`config.mk`:
```
export PLATFORM = asap7
export DESIGN_NAME = ascon_round_sequencer
export DESIGN_NICKNAME = d
export VERILOG_FILES = /design/src/rtl/ascon_round_sequencer.sv
export SDC_FILE = /design/constraint.sdc
export NUM_CORES = 1
export LEC_CHECK = 0
export BUFFER_PORTS_ARGS = -buffer_cell BUFx4_ASAP7_75t_R
export CORE_MARGIN = 1.5
export CORE_UTILIZATION = 52
export CORNER = TC
export CTS_BUF_LIST = BUFx4_ASAP7_75t_R BUFx8_ASAP7_75t_R BUFx16f_ASAP7_75t_R
export DETAILED_ROUTE_END_ITERATION = 8
export PLACE_DENSITY_LB_ADDON = 0.2
export SLEW_MARGIN = 10
export SYNTH_ARGS = -nofsm -noshare
export SYNTH_HDL_FRONTEND = slang
export SYNTH_SLANG_ARGS = --single-unit
```
`constraint.sdc`:
```
# times in ps, capacitances in fF
create_clock -name i_clk -period 200 [get_ports i_clk]
set_input_delay 10 -clock i_clk [delete_from_list [all_inputs] [get_ports i_clk]]
set_output_delay 10 -clock i_clk [all_outputs]
set_load 2 [all_outputs]
```
`src/rtl/ascon_round_sequencer.sv`:
```
// Round-index sequencer for the Ascon permutation: a start/done handshake around an N-round
// counter that walks the constant schedule 12-N..11. Optional abort input: `ASCON_SEQ_ABORT_EN.
module ascon_round_sequencer #(
  parameter int NB_ROUNDS_A = 12,
  parameter int NB_ROUNDS_B = 6,
  parameter int ROUND_W     = 4
) (
  input  logic               i_clk,
  input  logic               i_rst,
  input  logic               i_start,
  input  logic               i_mode,
  input  logic               i_done_ack,
`ifdef ASCON_SEQ_ABORT_EN
  input  logic               i_abort,
`endif
  output logic               o_ready,
  output logic               o_state_load,
  output logic [ROUND_W-1:0] o_round,
  output logic               o_round_valid,
  output logic               o_first_round,
  output logic               o_last_round,
  output logic               o_done
);

  if (NB_ROUNDS_A < 1 || NB_ROUNDS_A > 12 || NB_ROUNDS_B < 1 || NB_ROUNDS_B > 12 || ROUND_W != 4)
  begin : g_bad_param
    $fatal(1, "ascon_round_sequencer: round counts must be 1..12 and ROUND_W must be 4");
  end

  typedef enum logic [1:0] {
    ST_IDLE = 2'd0,
    ST_RUN  = 2'd1,
    ST_DONE = 2'd2
  } state_e;

  // An N-round call starts at index 12-N so its last round always uses constant 11.
  localparam logic [ROUND_W-1:0] START_A    = ROUND_W'(12 - NB_ROUNDS_A);
  localparam logic [ROUND_W-1:0] START_B    = ROUND_W'(12 - NB_ROUNDS_B);
  localparam logic [ROUND_W-1:0] LAST_ROUND = ROUND_W'(11);

  state_e             state_q;
  logic [ROUND_W-1:0] round_q;
  logic [ROUND_W-1:0] round_d;
  logic [ROUND_W-1:0] start_idx_d;
  logic               valid_q;
  logic               first_q;
  logic               last_q;
  logic               done_q;
  logic               accept;
  logic               abort_w;

`ifdef ASCON_SEQ_ABORT_EN
  assign abort_w = i_abort;
`else
  assign abort_w = 1'b0;
`endif

  assign accept      = i_start && (state_q == ST_IDLE);
  assign round_d     = round_q + ROUND_W'(1);
  assign start_idx_d = i_mode ? START_B : START_A;

  // NOTE: state registers use non-blocking assignments only, so every update in this block
  // sees the pre-edge values regardless of statement order.
  always_ff @(posedge i_clk) begin
    if (i_rst) begin
      state_q <= ST_IDLE;
      round_q <= '0;
      valid_q <= 1'b0;
      first_q <= 1'b0;
      last_q  <= 1'b0;
      done_q  <= 1'b0;
    end else begin
      case (state_q)
        ST_IDLE: begin
          if (accept) begin
            state_q <= ST_RUN;
            round_q <= start_idx_d;
            valid_q <= 1'b1;
            first_q <= 1'b1;
            last_q  <= (start_idx_d == LAST_ROUND);
          end
        end
        ST_RUN: begin
          if (abort_w) begin
            state_q <= ST_IDLE;
            round_q <= '0;
            valid_q <= 1'b0;
            first_q <= 1'b0;
            last_q  <= 1'b0;
          end else if (round_q == LAST_ROUND) begin
            // Index holds at 11 through DONE; the counter never wraps.
            state_q <= ST_DONE;
            valid_q <= 1'b0;
            first_q <= 1'b0;
            last_q  <= 1'b0;
            done_q  <= 1'b1;
          end else begin
            round_q <= round_d;
            first_q <= 1'b0;
            last_q  <= (round_d == LAST_ROUND);
          end
        end
        ST_DONE: begin
          if (abort_w || i_done_ack) begin
            state_q <= ST_IDLE;
            round_q <= '0;
            done_q  <= 1'b0;
          end
        end
        default: begin
          state_q <= ST_IDLE;
          round_q <= '0;
          valid_q <= 1'b0;
          first_q <= 1'b0;
          last_q  <= 1'b0;
          done_q  <= 1'b0;
        end
      endcase
    end
  end

  assign o_ready       = (state_q == ST_IDLE);
  assign o_state_load  = accept;
  assign o_round       = round_q;
  assign o_round_valid = valid_q;
  assign o_first_round = first_q;
  assign o_last_round  = last_q;
  assign o_done        = done_q;

endmodule

```
==> results.md, run 1 <==
- Status: finished clean
- Syn_nets: 73
- Tmin final: 199.5 ps
- Via count: 689
- Crit-path cells: BUFx6f, OA211x2, AO21x1, OA211x2
- Req. time, crit path: 242 ps
- Die Span X: 7.074 um
- GR Overflow Total: 0
- Endpoint class of the critical path: flop
- Worst-Margin Slew: 60.10 ps
- Vias in the first global route: 654
- Most used flip-flop cell after synthesis: DFFHQNx1
- Lkg Pwr: 11.83 nW
- Longest Clk Path Bufs: 2
- Most frequent CP cell: OA211x2
- Crit path DAT: 242 ps
- Clk root buf: BUFx4
- Filler cells: 66
- Initial core utilization: 56.38%
- I/O Pins: 15
- Slew Limit Fails: 0
- Antenna-violating nets left: 0
- FFs w/ async S/R, synth: 0%
- Min-Delay Path Depth: 4
- Worst hold path type: input pin to flop
- Setup TNS: 0 ps
- Critical path class: flop to flop
- Avg WL per Cell: 1.484 um
- Placed insts: 115
- Worst-Skew Late Latency: 48 ps
- Fin Clk Skew: 2.398 ps
- Peak Freq: 5014 MHz
- Hold WS: 7.992 ps
- Max_cap viols: 0
- Final critical-path share of the clock period: 99.73%
- Antenna Cells: 0
- Final wirelength: 184 um
- Largest stage delay, worst path: 63 ps
- Share of cells above drive strength 1: 55.21%
- Ranking of synthesized cells by area: DFFHQNx1, OA21x2, AND2x2, AND3x1, BUFx6f
- # nets final: 102
- Drt pass-1 iters: 4
- Placement Rows: 14
- Seq/Total Area, Yosys: 33.78%
- GRT Overall Usage: 4.739%
- First-pass GRT wire length: 295 um
- Sequential Area: 2.916 sq um
- Core box area: 15.31 sq um
- Area delta synth->final: 41.05%
- Crit Path Max Fanout: 6
- CP max stage cell: DFFHQNx1
- Synth cell count leaders: DFFHQNx1, INVx1, AND2x2, AND3x1, OA21x2
- Final cell count without fillers: 124
- Die area: 50.04 sq um
- Synth Register Bits: 10
- Chip height: 7.074 um
- CTS buffer count: 3
- Post-synth top area cell: DFFHQNx1
- WP buf/inv: 1
- Slew headroom: 81.22%
- CTS tree: done
- Vias/cell: 5.556
- Largest net degree at the start of global routing: 12
- CP Launch Type: flop
- Placed wire-length estimate: 149.7 um
- Max IR drop VDD: 4.705 mV
- Final setup fails: 0
- Area of the multi-input gates: 4.505 sq um
- Final Hold Fails: 0
- Synth cell types: 23
- Share of the synthesized area in the top cell type: 33.78%
- Gpl congestion: 0.5105
- RSZ-0062 raised after global routing: yes
- Starting DRT DRC Count: 31
- Power per standard cell area: 16060 nW/um^2
- PnR Total Power: 0.1955 mW
- Synth warn: 1
- CP Depth: 4
- Clock transition at the registers of the reported paths: 16 ps
- # clock sinks: 10
- Port Buffers: 14
- Synth Cell Area: 8.631 sq um
- Syn avg cell area: 0.1269 sq um
- CP top delay family: compound AO/OA/AOI/OAI gates
- H-tree depth: 1
- Synth Instances: 68
- Cell depth of the worst flop-to-flop path: 4
- DRC: 0
- Finished Core Util: 79.52%
## metrics by stage
step / area [sq um] / worst slack [ps]
6_report: 12.17 / 0.5449
5_1_grt: 12.17 / -3.205
4_1_cts: 11.90 / 0.7645
3_5_place_dp: 11.27 / 3.430
3_3_place_gp: 11.27 / 6.927
2_1_floorplan: 8.631 / 8.672
## cell type report
type | count | share of cell area [%]
flip-flops and latches | 10 | 23.95
inverters | 13 | 5.150
well taps | 28 | 6.707
repair buffers | 29 | 23.23
clock buffers | 4 | 3.952
multi-input cells | 40 | 37.01
## what timing repair did
action | CTS | global route
endpoints found under the setup margin | 0 | 3
setup buffers | 0 | 2
hold buffers | 2 | 0
endpoints found under the hold margin | 2 | 0
gates resized for setup | 0 | 2
## layer usage
layer	part of all wire (%)	routed length [um]	global-route usage, %	vias to the layer above
M7	0	0	0	-
M6	0	0	0	0
M5	3.3	6	1.525	0
M4	8.2	15	1.998	12
M3	50	92	9.578	34
M2	38	70	9.876	358
M1	-	-	-	285
## placed cells by master (no fill, tap or decap), drive strengths merged
master and instances:
XOR2 1, AOI221 1, OA211 2, AO31 1, OR3 2, OA21 5
AOI21 1, AO32 2, AND4 3, INV 13, BUF 33, NAND2 3
DFFHQN 10, NOR2 1, AOI211 2, AO21 3, AND3 6, OAI21 2
AND2 5
## worst paths after layout
check                 from  slack (ps)             to
max reg2reg     state_q[1]         0.5     o_round[1]
min reg2reg  o_first_round          60  o_first_round
max             state_q[1]         0.5     o_round[1]
min                i_start           8     state_q[0]
## worst min-delay path: cells and delay by family
family | cells | cell delay, ps
AND/OR/NAND/NOR | 2 | 27
buffers and inverters | 1 | 24
AO/OA/AOI/OAI | 1 | 8
## where the power goes
part | internal (mW) | total, mW | leakage [nW] | switching [mW]
clock | 0.0435 | 0.0648 | 0.597 | 0.0213
combinational | 0.0332 | 0.0588 | 9.00 | 0.0256
sequential | 0.0658 | 0.0719 | 2.24 | 0.00611
total | 0.142 | 0.195 | 11.8 | 0.0530
## flip-flops by register name, summed over array words and instances, names as in the netlist
register,count
o_last_round,1
o_round,4
o_done,1
o_round_valid,1
state_q,2
o_first_round,1
## kinds of logic after synthesis
kind of cell           synth area share [%]
AND/OR/NAND/NOR                       22.80
AO/OA/AOI/OAI                         27.53
buffers and inverters                 14.02
flip-flops                            33.78
XOR/XNOR                              1.858
Note: power is estimated with default switching activity, not from simulation.
==> run 2, diff against run 1 <==
--- a/config.mk
+++ b/config.mk
@@ -7,11 +7,12 @@
 export LEC_CHECK = 0
 export BUFFER_PORTS_ARGS = -buffer_cell BUFx4_ASAP7_75t_R
 export CORE_MARGIN = 1.5
-export CORE_UTILIZATION = 52
+export CORE_UTILIZATION = 47
 export CORNER = TC
 export CTS_BUF_LIST = BUFx4_ASAP7_75t_R BUFx8_ASAP7_75t_R BUFx16f_ASAP7_75t_R
 export DETAILED_ROUTE_END_ITERATION = 8
 export PLACE_DENSITY_LB_ADDON = 0.2
+export SETUP_SLACK_MARGIN = 15.0
 export SLEW_MARGIN = 10
 export SYNTH_ARGS = -nofsm -noshare
 export SYNTH_HDL_FRONTEND = slang
==> constraint.sdc (replaced) <==
# times in ps, capacitances in fF
create_clock -name i_clk -period 180 [get_ports i_clk]
set_input_delay 9 -clock i_clk [delete_from_list [all_inputs] [get_ports i_clk]]
set_output_delay 9 -clock i_clk [all_outputs]
set_load 2 [all_outputs]
==> run 2 against run 1 <==
Effect of this change: the run now ends with negative setup slack unresolved; utilization increased by 4.1 points; clock skew decreased by 0.97 ps; count of clock-buffer cells in the layout stayed put; sequential power increased by 7.9%; total power rose by 24%; hold slack worse by 1.1 ps; clock power grew 12%; combinational power is 56% higher; global-route usage up 0.79 points.
==> results.md, run 2 (same netlist as run 1, synthesis figures left out) <==
- Status: finished, violations left
- Violated checks: negative setup slack
- Antenna-violating nets left: 0 (unchanged)
- Clk root buf: BUFx4
- Reg-to-reg endpoint: o_round[1]
- Slew Limit Fails: 0 (unchanged)
- I/O Pins: 15 (unchanged)
- H-tree depth: 1 (unchanged)
- # clock sinks: 10 (unchanged)
- Initial core utilization: 49.96% (-6.4 points)
- M3 WL: 105 um (+14%)
- Clock transition at the registers of the reported paths: 16 ps (about the same)
- WP buf/inv: 1 (unchanged)
- Filler cells: 69 (+4.5%)
- Largest net degree at the start of global routing: 9 (-3)
- Crit-path cells: BUFx3, NAND2x2, OA211x2, AO21x1, OA211x2
- Worst hold path type: input pin to flop
- Vias in the first global route: 772 (+18%)
- DRC: 0 (unchanged)
- Placed wire-length estimate: 143.8 um (-3.9%)
- Drt pass-1 iters: 2 (-2)
- Power per standard cell area: 16750 nW/um^2 (+4.3%)
- Via count: 783 (+14%)
- Crit path DAT: 250 ps (+8 ps)
- Sequential Area: 2.931 sq um (+0.50%)
- Chip height: 7.285 um (+3.0%)
- Crit Path Max Fanout: 5 (-1)
- Reg-to-Reg Start: state_q[1]
- Most frequent CP cell: OA211x2
- Starting DRT DRC Count: 28 (-9.7%)
- Area of the multi-input gates: 4.680 sq um (+3.9%)
- Peak Freq: 4837 MHz (-3.5%)
- Place WS: -19.17 ps (-22.60 ps)
- Placement Rows: 15 (+1)
- Hold Path End: state_q[0]
- Final cell count without fillers: 143 (+15%)
- Gpl congestion: 0.5012 (-1.8%)
- CP top delay family: compound AO/OA/AOI/OAI gates
- Fin Clk Skew: 1.423 ps (-0.9747 ps)
- Antenna Cells: 0 (unchanged)
- Critical path class: flop to flop
- Max IR drop VDD: 5.264 mV (+12%)
- First-pass GRT wire length: 356 um (+21%)
- Slew headroom: 83.19% (+2.0 points)
- Avg WL per Cell: 1.483 um (about the same)
- Wire length on M4: 18 um (+20%)
- Worst-Margin Slew: 53.81 ps (-6.292 ps)
- Max reg flops: 4 (unchanged)
- CTS tree: done
- Beginning of the worst hold path: i_start
- Final setup fails: 13 (+13)
- RSZ-0062 raised after global routing: yes
- CTS buffer count: 3 (unchanged)
- Core box area: 17.28 sq um (+13%)
- Hold WS: 6.894 ps (-1.098 ps)
- # nets final: 119 (+17%)
- Longest Clk Path Bufs: 2 (unchanged)
- Max_cap viols: 0 (unchanged)
- Tmin final: 206.7 ps (+7.288 ps)
- Share of cells above drive strength 1: 65.49% (+10 points)
- Die area: 53.07 sq um (+6.1%)
- Req. time, crit path: 223 ps (-19 ps)
- Area delta synth->final: 67.41%
- Die Span X: 7.285 um (+3.0%)
- Worst-Skew Late Latency: 48 ps (about the same)
- Min-Delay Path Depth: 4 (unchanged)
- Placed insts: 125 (+8.7%)
- Largest stage delay, worst path: 59 ps (-4 ps)
- Final setup margin: -26.74 ps (-27.29 ps)
- Endpoint class of the critical path: flop
- CP max stage cell: DFFHQNx1
- Wl on M2: 79 um (+13%)
- CP Launch Type: flop
- Most frequent cells in the layout: BUFx3, BUFx4, BUFx6f
- Final critical-path share of the clock period: 114.9% (+15 points)
- GR Overflow Total: 0 (unchanged)
- Final Hold Fails: 0 (unchanged)
- Vias/cell: 5.476 (-1.5%)
- Cell depth of the worst flop-to-flop path: 5 (+1)
- Final wirelength: 212 um (+15%)
- Reg2Reg Setup Slack: -27 ps (-27 ps)
- Commonest non-fill, non-tap cell in the layout: BUFx3
- GRT Overall Usage: 5.528% (+0.79 points)
- Lkg Pwr: 16.31 nW (+38%)
- Port Buffers: 14 (unchanged)
## run 2: cell types whose count changed in the layout (fill, tap and decap cells not counted), moves of 2 or more
cell / previous run / this run
BUFx4: 16 / 11
AND2x2: 5 / 3
INVx1: 9 / 7
BUFx3: 10 / 24
BUFx6f: 2 / 11
AND2x4: 0 / 2
## run 2: timing repair
action	in CTS	in global routing
hold buffers	2	0
hold endpoints to repair	2	0
gates resized for setup	19	3
pin swaps	11	3
setup buffers	12	0
endpoints found under the setup margin	15	15
gates cloned	0	0
## run 2: stage by stage
step	cell area [sq um]	setup TNS (ps)	power [mW]	util [%]
floorplan	8.748	-17.34	0.1248	-
global placement	12.01	-79.43	0.1487	69.54
detailed placement	12.01	-87.46	0.1490	69.54
CTS	14.35	-140.9	0.2396	83.04
global route	14.45	-230.8	0.2483	83.63
finish	14.45	-170.7	0.2420	83.63
## run 2: cell type report
cell class                      count  share of cell area, %
Tap cell                           30                  6.054
Multi-Input combinational cell     40                  32.39
Timing Repair Buffer               46                  33.10
Inverter                           13                  4.844
Clock buffer                        4                  3.330
Sequential cell                    10                  20.28
## run 2: worst max-delay path by stage
stage / cells after the start / end / slack [ps] / start
floorplan: 5 / o_round[1] / -8 / o_round[1]
global placement: 5 / o_last_round / -20 / o_round[1]
detailed placement: 5 / o_last_round / -19 / o_round[1]
CTS: 5 / o_round[1] / -22 / state_q[1]
global route: 5 / o_round[1] / -31 / state_q[1]
finish: 5 / o_round[1] / -27 / state_q[1]
## run 2: power by group
| group | switching (mW) | internal [mW] | leakage (nW) |
|---|---|---|---|
| combinational | 0.0372 | 0.0543 | 13.4 |
| sequential | 0.00434 | 0.0733 | 2.29 |
| clock | 0.0244 | 0.0483 | 0.597 |
| total | 0.0660 | 0.176 | 16.3 |
## run 2: worst min-delay path, stage by stage
cell and delay [ps]:
BUFx4 25, NAND2x1 12, OAI21x1 8, AND3x1 15
## run 2: routing by layer
metal	GRT usage, %	vias up	share of wire (%)
M7	0	-	0
M3	11.35	54	50
M6	0	0	0
M5	2.475	0	4.2
M4	2.190	15	8.5
M1	-	319	-
M2	10.91	395	37
==> run 3, diff against run 2 <==
--- a/config.mk
+++ b/config.mk
@@ -6,14 +6,15 @@
 export NUM_CORES = 1
 export LEC_CHECK = 0
 export BUFFER_PORTS_ARGS = -buffer_cell BUFx4_ASAP7_75t_R
-export CORE_MARGIN = 1.5
 export CORE_UTILIZATION = 47
 export CORNER = TC
 export CTS_BUF_LIST = BUFx4_ASAP7_75t_R BUFx8_ASAP7_75t_R BUFx16f_ASAP7_75t_R
 export DETAILED_ROUTE_END_ITERATION = 8
+export GPL_TIMING_DRIVEN = 0
 export PLACE_DENSITY_LB_ADDON = 0.2
 export SETUP_SLACK_MARGIN = 15.0
 export SLEW_MARGIN = 10
 export SYNTH_ARGS = -nofsm -noshare
 export SYNTH_HDL_FRONTEND = slang
 export SYNTH_SLANG_ARGS = --single-unit
+export TNS_END_PERCENT = 10
==> run 3 against run 2 <==
Effect of this change: the run still ends with negative setup slack unresolved; maximum frequency up 5.5%; critical endpoint unchanged; count of clock-buffer cells in the layout unchanged; clock skew down 0.060 ps; register-to-register slack better by 11 ps; first-iteration DRC count down 79%; highest routed layer unchanged; die area down 26%; global-route usage up 0.084 points; critical path depth unchanged.
==> results.md, run 3 (same netlist as run 1, synthesis figures left out) <==
- Area delta synth->final: 44.43%
- Placement Rows: 15 (unchanged)
- Longest Clk Path Bufs: 2 (unchanged)
- Die Span X: 6.285 um (-14%)
- Core box area: 17.06 sq um (-1.3%)
- Gpl congestion: 0.4681 (-6.6%)
- Placed insts: 112 (-10%)
- Port Buffers: 14 (unchanged)
- Initial core utilization: 50.59% (+0.64 points)
- Max IR drop VDD: 4.569 mV (-13%)
- Commonest non-fill, non-tap cell in the layout: BUFx4
- Max reg flops: 4 (unchanged)
- DRC: 0 (unchanged)
- Peak Freq: 5102 MHz (+5.5%)
- Power per standard cell area: 17870 nW/um^2 (+6.7%)
- Slew headroom: 82.29% (-0.90 points)
- Crit path DAT: 233 ps (-17 ps)
- Status: finished, violations left
- Final cell count without fillers: 123 (-14%)
- GRT Overall Usage: 5.612% (+0.084 points)
- Share of cells above drive strength 1: 54.84% (-11 points)
- Lkg Pwr: 12.27 nW (-25%)
- Final setup margin: -16.01 ps (+10.73 ps)
- H-tree depth: 1 (unchanged)
- Chip height: 6.285 um (-14%)
- Worst hold path type: input pin to flop
- Antenna-violating nets left: 0 (unchanged)
- Req. time, crit path: 217 ps (-6 ps)
- Tmin final: 196.0 ps (-10.73 ps)
- Fin Clk Skew: 1.363 ps (-0.06031 ps)
- Most frequent cells in the layout: BUFx4, DFFHQNx1, INVx1
- Finished Core Util: 73.08% (-11 points)
- RSZ-0062 raised after global routing: yes
- # nets final: 99 (-17%)
- Endpoint class of the critical path: flop
- Placed wire-length estimate: 113.7 um (-21%)
- Worst-Skew Late Latency: 48 ps (about the same)
- Max_cap viols: 0 (unchanged)
- I/O Pins: 15 (unchanged)
- Final critical-path share of the clock period: 108.9% (-6.0 points)
- Final setup fails: 8 (-5)
- Vias/cell: 5.659 (+3.3%)
- Starting DRT DRC Count: 6 (-79%)
- Avg WL per Cell: 1.390 um (-6.2%)
- CTS tree: done
- Slew Limit Fails: 0 (unchanged)
- Final wirelength: 171 um (-19%)
- Worst-Margin Slew: 56.67 ps (+2.865 ps)
- GR Overflow Total: 0 (unchanged)
- Final Hold Fails: 0 (unchanged)
- CP Launch Type: flop
- Die area: 39.50 sq um (-26%)
- Hold WS: 6.194 ps (-0.6997 ps)
- Critical path class: flop to flop
- Vias in the first global route: 667 (-14%)
- Clock transition at the registers of the reported paths: 16 ps (about the same)
- Crit Path Max Fanout: 6 (+1)
- First-pass GRT wire length: 285 um (-20%)
- Largest net degree at the start of global routing: 10 (+1)
- Antenna Cells: 0 (unchanged)
- Clk root buf: BUFx4
- # clock sinks: 10 (unchanged)
- CTS buffer count: 3 (unchanged)
- Filler cells: 90 (+30%)
- Via count: 696 (-11%)
- Violated checks: negative setup slack
- Drt pass-1 iters: 2 (unchanged)
==> run 3: cell count changes in the layout (fill, tap and decap cells not counted) <==
cell / change
DFFHQNx1: +1
AND3x4: +1
INVx1: +2
DFFHQNx2: -1
NAND2x1: +1
INVx2: -2
BUFx6f: -5
NAND2x2: -1
BUFx3: -18
AND3x1: -1
BUFx4: +3
==> run 3: cell type report <==
type | instances | area [sq um] | area share [%]
plain buffers | 5 | 0.6707 | 5.380
flip-flops and latches | 10 | 2.916 | 23.39
repair buffers | 21 | 2.114 | 16.96
inverters | 13 | 0.6707 | 5.380
multi-input cells | 40 | 4.739 | 38.01
well taps | 30 | 0.8748 | 7.018
clock buffers | 4 | 0.4811 | 3.860
==> run 3: power by group <==
part / internal, mW / switching (mW) / total, mW
Clock: 0.0484 / 0.0246 / 0.0730
Sequential: 0.0730 / 0.00288 / 0.0759
Combinational: 0.0400 / 0.0339 / 0.0739
Total: 0.161 / 0.0614 / 0.223
==> run 3: worst paths after layout <==
check | start | endpoint | slack, ps | cells past startpoint
setup / recovery | state_q[1] | o_round[1] | -16 | 5
hold / removal | i_start | state_q[0] | 6 | 4
setup reg to reg | state_q[1] | o_round[1] | -16 | 5
hold reg to reg | o_first_round | o_first_round | 59 | 1
==> run 3: critical path: stages (launching register included) <==
cell,delay [ps]
DFFHQNx1,61
BUFx3,30
BUFx3,22
AND3x1,28
AO21x1,18
OA211x2,25
==> run 3: timing repair <==
action / 4_1_cts / 5_1_grt
endpoints found under the hold margin: 2 / 0
setup buffers: 5 / 0
pin swaps: 10 / 2
endpoints found under the setup margin: 15 / 15
gates resized for setup: 8 / 4
hold buffers: 2 / 0
==> run 3: stage by stage <==
| stage | TNS (ps) | area (sq um) | power [mW] | worst slack, ps |
|---|---|---|---|---|
| after global routing | -123.2 | 12.47 | 0.2285 | -20.58 |
| after detailed placement | -65.40 | 10.96 | 0.1394 | -16.26 |
| after global placement | -66.25 | 10.96 | 0.1390 | -16.49 |
| after floorplan | -22.67 | 8.661 | 0.1237 | -7.721 |
| final | -82.44 | 12.47 | 0.2228 | -16.01 |
| after CTS | -60.83 | 12.31 | 0.2202 | -11.81 |
==> run 3: per-layer routing <==
layer | part of all wire, % | wire (um) | vias to the layer above | track usage (%)
M7 | 0 | 0 | - | 0
M5 | 3.5 | 6 | 0 | 2.950
M1 | - | - | 279 | -
M6 | 0 | 0 | 0 | 0
M4 | 5.8 | 10 | 12 | 2.268
M3 | 48 | 82 | 35 | 10.32
M2 | 42 | 71 | 370 | 12.03
